`src/rtl/mmio_test_dev.sv`:
```
// Memory-mapped test responder: sticky pass/fail result, console byte FIFO,
// status readback and a free-running cycle counter that stops at completion.
module mmio_test_dev #(
  parameter logic [31:0] BASE       = 32'h0000_1000,
  parameter int unsigned FIFO_DEPTH = 8
) (
  input  logic        clk,
  input  logic        rst,
  input  logic [31:0] addr,
  input  logic [31:0] wdata,
  input  logic        wr,
  output logic        hit,
  output logic [31:0] rdata,
  output logic        char_valid,
  output logic [7:0]  char_data,
  input  logic        char_ready,
  output logic        done,
  output logic        pass,
  output logic [30:0] fail_code
);

  localparam int unsigned PTR_W = $clog2(FIFO_DEPTH);
  localparam int unsigned CNT_W = PTR_W + 1;

  localparam logic [1:0] OFF_TOHOST  = 2'd0;
  localparam logic [1:0] OFF_CONSOLE = 2'd1;
  localparam logic [1:0] OFF_STATUS  = 2'd2;
  localparam logic [1:0] OFF_CYCLE   = 2'd3;

  logic [PTR_W-1:0] r_wr_ptr;
  logic [PTR_W-1:0] r_rd_ptr;
  logic [CNT_W-1:0] r_count;
  logic [7:0]       r_mem [FIFO_DEPTH];
  logic             r_overflow;
  logic [31:0]      r_cycle;
  logic             r_done;
  logic             r_pass;
  logic [30:0]      r_fail_code;
  logic [31:0]      r_rdata;

  logic [1:0]  w_offset;
  logic        w_wr;
  logic        w_result_wr;
  logic        w_push_req;
  logic        w_full;
  logic        w_pop;
  logic        w_push;
  logic        w_drop;
  logic [31:0] w_status;
  logic [31:0] w_rdata_next;
  logic        w_unused_addr;

  assign w_offset      = addr[3:2];
  assign hit           = (addr[31:4] == BASE[31:4]);
  assign w_unused_addr = &{1'b0, addr[1:0]};

  assign w_wr        = hit && wr;
  assign w_result_wr = w_wr && (w_offset == OFF_TOHOST) && !r_done && (wdata != 32'd0);
  assign w_push_req  = w_wr && (w_offset == OFF_CONSOLE);
  assign w_full      = (r_count == CNT_W'(FIFO_DEPTH));
  assign w_pop       = (r_count != '0) && char_ready;
  // A pop in the same cycle frees the slot, so a push into a full FIFO still lands.
  assign w_push      = w_push_req && (!w_full || w_pop);
  assign w_drop      = w_push_req && w_full && !w_pop;

  assign w_status = {22'b0, r_overflow, 7'(r_count), r_pass, r_done};

  always_comb begin
    w_rdata_next = 32'd0;
    if (hit) begin
      case (w_offset)
        OFF_STATUS: w_rdata_next = w_status;
        OFF_CYCLE:  w_rdata_next = r_cycle;
        default:    w_rdata_next = 32'd0;
      endcase
    end
  end

  // FIFO pointers, occupancy and sticky overflow
  always_ff @(posedge clk or posedge rst) begin
    if (rst) begin
      r_wr_ptr   <= '0;
      r_rd_ptr   <= '0;
      r_count    <= '0;
      r_overflow <= 1'b0;
    end else begin
      if (w_push) r_wr_ptr <= r_wr_ptr + PTR_W'(1);
      if (w_pop)  r_rd_ptr <= r_rd_ptr + PTR_W'(1);
      if (w_push && !w_pop)      r_count <= r_count + CNT_W'(1);
      else if (w_pop && !w_push) r_count <= r_count - CNT_W'(1);
      if (w_drop) r_overflow <= 1'b1;
    end
  end

  always_ff @(posedge clk) begin
    if (w_push) r_mem[r_wr_ptr] <= wdata[7:0];
  end

  // Sticky test result, cycle counter and registered read data
  always_ff @(posedge clk or posedge rst) begin
    if (rst) begin
      r_done      <= 1'b0;
      r_pass      <= 1'b0;
      r_fail_code <= '0;
      r_cycle     <= 32'd0;
      r_rdata     <= 32'd0;
    end else begin
      if (w_result_wr) begin
        r_done      <= 1'b1;
        r_pass      <= (wdata == 32'd1);
        r_fail_code <= (wdata == 32'd1) ? 31'd0 : wdata[31:1];
      end
      if (!r_done) r_cycle <= r_cycle + 32'd1;
      r_rdata <= w_rdata_next;
    end
  end

  assign char_valid = (r_count != '0);
  assign char_data  = char_valid ? r_mem[r_rd_ptr] : 8'h00;
  assign done       = r_done;
  assign pass       = r_pass;
  assign fail_code  = r_fail_code;
  assign rdata      = r_rdata;

endmodule

```
`config.mk`:
```
export PLATFORM = ihp-sg13g2
export DESIGN_NAME = mmio_test_dev
export DESIGN_NICKNAME = d
export VERILOG_FILES = /design/src/rtl/mmio_test_dev.sv
export SDC_FILE = /design/constraint.sdc
export NUM_CORES = 1
export LEC_CHECK = 0
export ABC_AREA = 1
export BUFFER_PORTS_ARGS = -buffer_cell sg13g2_buf_2
export CORE_MARGIN = 20
export CORE_UTILIZATION = 60
export DETAILED_ROUTE_END_ITERATION = 8
export MAX_ROUTING_LAYER = Metal4
export PLACE_DENSITY_LB_ADDON = 0.3
export SYNTH_ARGS = -nofsm -noshare
export SYNTH_HDL_FRONTEND = slang
export SYNTH_SLANG_ARGS = --single-unit
```
`constraint.sdc`:
```
create_clock -name clk -period 5 [get_ports clk]
set_input_delay 0.25 -clock clk [delete_from_list [all_inputs] [get_ports clk]]
set_output_delay 0.25 -clock clk [all_outputs]
set_load 0.01 [all_outputs]
```
==> results.yml, run 1 <==
critical_path:
  r2r_slack_ns: 2.93
  cpPeakStageDelay_ns: 0.30
  end_kind: "flop"
  reg2reg_depth: 11
  crit_chain: "nand3_1, nor2_2, nand3_1, nor3_2, nand2_2, nor2_2, nand2_2, nor3_2, nand4_1, nor3_1, nor2_1"
  crit_type: "flop to flop"
  cp.arrival_ns: 2.33
  crit_path_top_delay_cell: "nand4_1"
  crit_path_start_kind: "flop"
  crit_required_ns: 5.25
  r2r_end: "r_cycle[31]"
  worst-path-max-fanout: 6
  crit-reg2reg-launch: "r_cycle[2]"
floorplan:
  n_tap_cell: 0
  dieArea_mm2: 0.0366
  core_area_mm2: 0.0222
  num_io_pins: 143
  die_height_um: 191
  rows: 39
  floorplan.initialDensity_pct: 61.8
  die_w_um: 191
timing:
  drv_slew: 0
  drv_fanout: 1
  period_needed_ns: 2.07
  hold_viol_final: 0
  relSlewSlack_pct: 86.7
  tightestPinTransition_ns: 0.335
  totalNegativeSetupSlack_ns: 0
  finalCritPeriodShare_pct: 41.5
  finClkSkew_ns: 0.0152
  finalSetupViolCount: 0
  rsz0062_at_grt: "no"
  fmax_mhz: 482
cells_and_area:
  seqCellArea_mm2: 0.00843
  final_area_mm2: 0.0173
  final_util_pct: 77.7
  stdcell_count: 1084
  layout.nets: 1142
  multi_input_area_mm2: 0.00461
  fill_cells: 874
  drive_gt1_share_pct: 18.5
  diodes: 0
  area_growth_pct: 25.8
global_route:
  antenna_found_initial: 0
  grt_pass1_wl_um: 40500
  overflow: 0
  grt_start_max_net_pins: 17
  grtUsageTotal_pct: 13.3
  grt_pass1_vias: 6172
place:
  dp_hpwl_um: 19800
  portBuffers: 140
  dp_cells: 1023
  placed_cell_area_mm2: 0.0157
  place_congestion: 0.747
detailed_routing:
  wl_um: 25600
  drt_iter0_markers: 263
  dr_total_vias: 5929
  firstDrtPassIters: 4
  antenna_left: 0
  avgViaCountPerCell: 5.47
  drc_errors: 0
  routedWlPerCell_um: 23.6
clock_network:
  cts_resized: 0
  h-tree-depth: 5
  postCtsSetupBuffers: 0
  root_buffer: "buf_8"
  cts_made_buffers: 49
  cts_max_path_buffers: 3
  numClockSinks: 172
  clk_latency_ns: 0.37
  cts_tree: "built"
  holdBufCountCts: 0
  clk_pin_slew_ns: 0.03
synth:
  ys_types: 30
  synth_top_area_share_pct: 61.4
  avgSynthCellArea_um2: 17.5
  ys_seq_elements: 172
  yosys-top-cells-area: "dfrbpq_1, nand2_1, o21ai_1"
  netlist_area_mm2: 0.0137
  yosys_warnings: 1
  synth_top_cell_by_area: "dfrbpq_1"
  synth_cells: 786
  seq_area_frac_synth_pct: 61.4
power:
  p_total_mw: 3.36
  leakage_nw: 437
  powerDensity_mw_per_mm2: 195
  peakVddDrop_v: 0.00160
min_path:
  min_to: "fail_code[4]"
  holdPathStages: 3
  min_path_type: "input port to flop"
  hold_path.startpoint: "wdata[5]"
status:
  status: "finished with violations"
  violations: "fanout limit"
flow_run:
  max_cap_violations: 0
metal layers:
| layer | up-vias | wire length (um) | GRT usage [%] |
|---|---|---|---|
| Metal1 | 3247 | - | - |
| Metal2 | 2616 | 12700 | 22.1 |
| Metal3 | 66 | 12500 | 16.8 |
| Metal4 | 0 | 358 | 0 |
| Metal5 | - | 0 | - |
cell usage in the layout (no fill, tap or decap):
cell	synthesis	final
and3_1	13	13
nor4_1	5	5
nor2_1	52	52
a21o_1	1	1
o21ai_1	92	92
nor3_1	31	31
nand2b_1	34	34
nor3_2	4	4
nand4_1	9	9
or2_1	2	2
nor2_2	2	2
and2_1	2	2
tiehi	1	64
nand2_2	3	3
inv_1	75	87
buf_16	0	16
buf_8	0	33
a21oi_1	20	20
nand3_1	48	48
buf_1	32	68
a22oi_1	14	14
xnor2_1	26	26
nand2_1	123	123
buf_2	1	140
inv_2	1	1
and4_1	1	1
xor2_1	2	2
mux2_1	8	8
inv_4	1	1
nor2b_1	10	10
dfrbpq_1	172	172
logic make-up (layout without fill, tap and decap cells):
| group | after synthesis | in the layout | share of synthesized area, % |
|---|---|---|---|
| AO/OA/AOI/OAI | 127 | 127 | 8.60 |
| XOR/XNOR | 28 | 28 | 2.96 |
| buffers and inverters | 111 | 346 | 4.97 |
| flip-flops | 172 | 172 | 61.4 |
| multiplexers | 8 | 8 | 1.06 |
| other | 1 | 64 | 0.0529 |
| AND/OR/NAND/NOR | 339 | 339 | 20.9 |
worst max-delay path, delay by kind of cell (launching register included):
kind             cells  cell delay [ns]
flip-flops           1             0.23
AND/OR/NAND/NOR     11             1.73
how the worst max path moves through the flow:
| stage | startpoint | to | cells past startpoint |
|---|---|---|---|
| 2_1_floorplan | rst | done | 1 |
| 3_3_place_gp | addr[28] | r_count[3] | 16 |
| 3_5_place_dp | addr[28] | r_count[3] | 16 |
| 4_1_cts | r_cycle[2] | r_cycle[31] | 12 |
| 5_1_grt | r_cycle[2] | r_cycle[31] | 12 |
| 6_report | r_cycle[2] | r_cycle[31] | 11 |
registers in the layout, summed over array words and instances (netlist names):
register and cells:
done 1, fail_code 31, pass 1, r_count 4
r_cycle 32, r_mem 64, r_overflow 1, r_rd_ptr 3
r_wr_ptr 3, rdata 32
final cells by class:
cell class                 instances  area share [%]
sequential                       172            48.8
multi-input combinational        502            26.7
clock inverter                    12           0.379
tie                               64            2.69
inverter                          77            2.47
clock buffer                      49            8.72
timing repair buffer             208            10.2
cell usage after synthesis:
cell type and count:
nor3_1 31, tiehi 1, a22oi_1 14, inv_2 1, and4_1 1, dfrbpq_1 172, and2_1 2, nor2b_1 10
nand3_1 48, nand4_1 9, mux2_1 8, inv_4 1, buf_1 32, nor2_1 52, nor3_2 4, nand2b_1 34
xnor2_1 26, and3_1 13, buf_2 1, nor4_1 5, buf_4 1, a21oi_1 20, or2_1 2, o21ai_1 92
xor2_1 2, nand2_2 3, nand2_1 123, a21o_1 1, inv_1 75, nor2_2 2
power breakdown:
part | switching, mW | internal (mW)
logic | 0.0670 | 0.0348
registers | 0.00225 | 1.86
clock network | 0.437 | 0.956
per-stage QoR:
stage | hold WS (ns) | setup slack (ns)
finish | 0.0657 | 2.93
global route | 0.0455 | 2.68
CTS | 0.0523 | 2.90
detailed placement | 0.272 | 2.97
global placement | 0.270 | 3.03
floorplan | 0.260 | 2.69
Power figures use the tool's default switching activity.
==> run 2, diff against run 1 <==
Settings changed: CORE_UTILIZATION 60 to 50.
Clock period 5 ns to 1.8 ns, I/O delays scaled along.
==> run 2 against run 1 <==
Against the previous run:
- the run still ends with fanout limit unresolved
- final area increased by 4.4%
- worst hold slack worse by 0.048 ns
- first-iteration DRC count increased by 8.4%
- power rose to 2.8 times the previous value
- clock-buffer cell count unchanged
- sequential cell count unchanged
- global-route usage down 0.84 points
- critical path type unchanged
- largest power group unchanged
==> results.yml, run 2 (synthesis results as in run 1) <==
floorplan:
  rows: 43
  core_area_mm2: 0.0268
  dieArea_mm2: 0.0423
  floorplan.initialDensity_pct: 51.1
  num_io_pins: 143
  die_height_um: 206
  die_w_um: 206
  n_tap_cell: 0
timing:
  fin_ws_ns: 0.198
  period_needed_ns: 1.60
  finClkSkew_ns: 0.0117
  drv_fanout: 1
  finalSetupViolCount: 0
  tightestPinTransition_ns: 0.262
  totalNegativeSetupSlack_ns: 0
  finalCritPeriodShare_pct: 89.0
  drv_slew: 0
  hold_viol_final: 0
  relSlewSlack_pct: 89.5
  rsz0062_at_grt: "no"
  fmax_mhz: 624
  holdWs_ns: 0.0177
clock_network:
  cts_max_path_buffers: 3
  clk_latency_ns: 0.38
  root_buffer: "buf_8"
  clk_pin_slew_ns: 0.03
  cts_tree: "built"
  h-tree-depth: 5
  numClockSinks: 172
  cts_made_buffers: 49
detailed_routing:
  drc_errors: 0
  drt_iter0_markers: 285
  routedWlPerCell_um: 24.8
  firstDrtPassIters: 4
  wl_um: 28200
  antenna_left: 0
  route.metal4.wl_um: 792
  wl_metal3_um: 11700
  dr_total_vias: 6344
  metal2_length_um: 15600
  avgViaCountPerCell: 5.58
cells_and_area:
  final_common_cell: "dfrbpq_1"
  seqCellArea_mm2: 0.00843
  area_growth_pct: 31.3
  diodes: 0
  fill_cells: 1222
  layout.nets: 1195
  largest_reg_flops: 64
  max_flop_register: "r_mem"
  multi_input_area_mm2: 0.00462
  mostFrequentLayoutCells: "dfrbpq_1, buf_2, nand2_1"
  drive_gt1_share_pct: 18.7
  final_area_mm2: 0.0180
  stdcell_count: 1137
  final_util_pct: 67.2
power:
  powerDensity_mw_per_mm2: 521
  leakage_nw: 685
  p_total_mw: 9.40
  peakVddDrop_v: 0.0236
global_route:
  grt_pass1_wl_um: 43600
  antenna_found_initial: 0
  grt_start_max_net_pins: 17
  overflow: 0
  grt_pass1_vias: 6583
  grtUsageTotal_pct: 12.5
critical_path:
  cp.arrival_ns: 1.85
  crit_required_ns: 2.05
  worst-path-max-fanout: 4
  end_kind: "flop"
  crit_type: "flop to flop"
  crit_path_start_kind: "flop"
place:
  dp_hpwl_um: 20400
  dp_cells: 1036
  place_ws_ns: 0.140
  portBuffers: 140
  placed_cell_area_mm2: 0.0158
  place_congestion: 0.743
status:
  violations: "fanout limit"
  status: "finished with violations"
flow_run:
  max_cap_violations: 0
min_path:
  min_path_type: "input port to flop"
## run 2: cell count changes in the layout (fill, tap and decap cells not counted), sizes merged
cell         before  now
buf             257  273
dlygate4sd3       0   37
## run 2: routing by layer
metal / share of wire (%) / track usage (%)
Metal2: 56 / 23.5
Metal3: 42 / 13.6
Metal4: 2.8 / 0
Metal5: 0 / -
## run 2: cell type report
class | instances | area share [%]
Clock buffer | 49 | 8.35
Inverter | 77 | 2.38
Sequential cell | 172 | 46.8
Clock inverter | 12 | 0.362
Tie cell | 64 | 2.58
Timing Repair Buffer | 261 | 13.9
Multi-Input combinational cell | 502 | 25.6
## run 2: timing repair
| action | in CTS | in global routing |
|---|---|---|
| resized for setup | 0 | 2 |
| hold buffers | 37 | 0 |
| setup buffers | 0 | 3 |
| setup endpoints to repair | 0 | 7 |
| endpoints found under the hold margin | 35 | 0 |
## run 2: worst paths after layout
check / start / to / slack [ns] / cells past startpoint
setup / recovery: r_cycle[8] / r_cycle[31] / 0.20 / 12
hold / removal: wr / pass / 0.02 / 4
setup reg to reg: r_cycle[8] / r_cycle[31] / 0.20 / 12
hold reg to reg: r_cycle[30] / r_cycle[30] / 0.28 / 1
max in group asynchronous: rst / rdata[23] / 0.94 / 5
min in group asynchronous: rst / rdata[12] / 0.33 / 3
## run 2: report_power, final
group / switching [mW] / total [mW] / internal [mW]
combinational: 0.197 / 0.337 / 0.139
clock: 1.22 / 3.88 / 2.65
sequential: 0.00735 / 5.18 / 5.18
## run 2: worst max-delay path, stage by stage (launching register included)
cell and delay (ns):
dfrbpq_1 0.19, inv_1 0.07, nor3_2 0.16, nand3_1 0.15, nor3_2 0.14, nand2_2 0.09, nor2_2 0.09, nand2_2 0.09
nor3_2 0.10, nand4_1 0.19, nor2_1 0.10, nor2_1 0.05, nor2_1 0.06
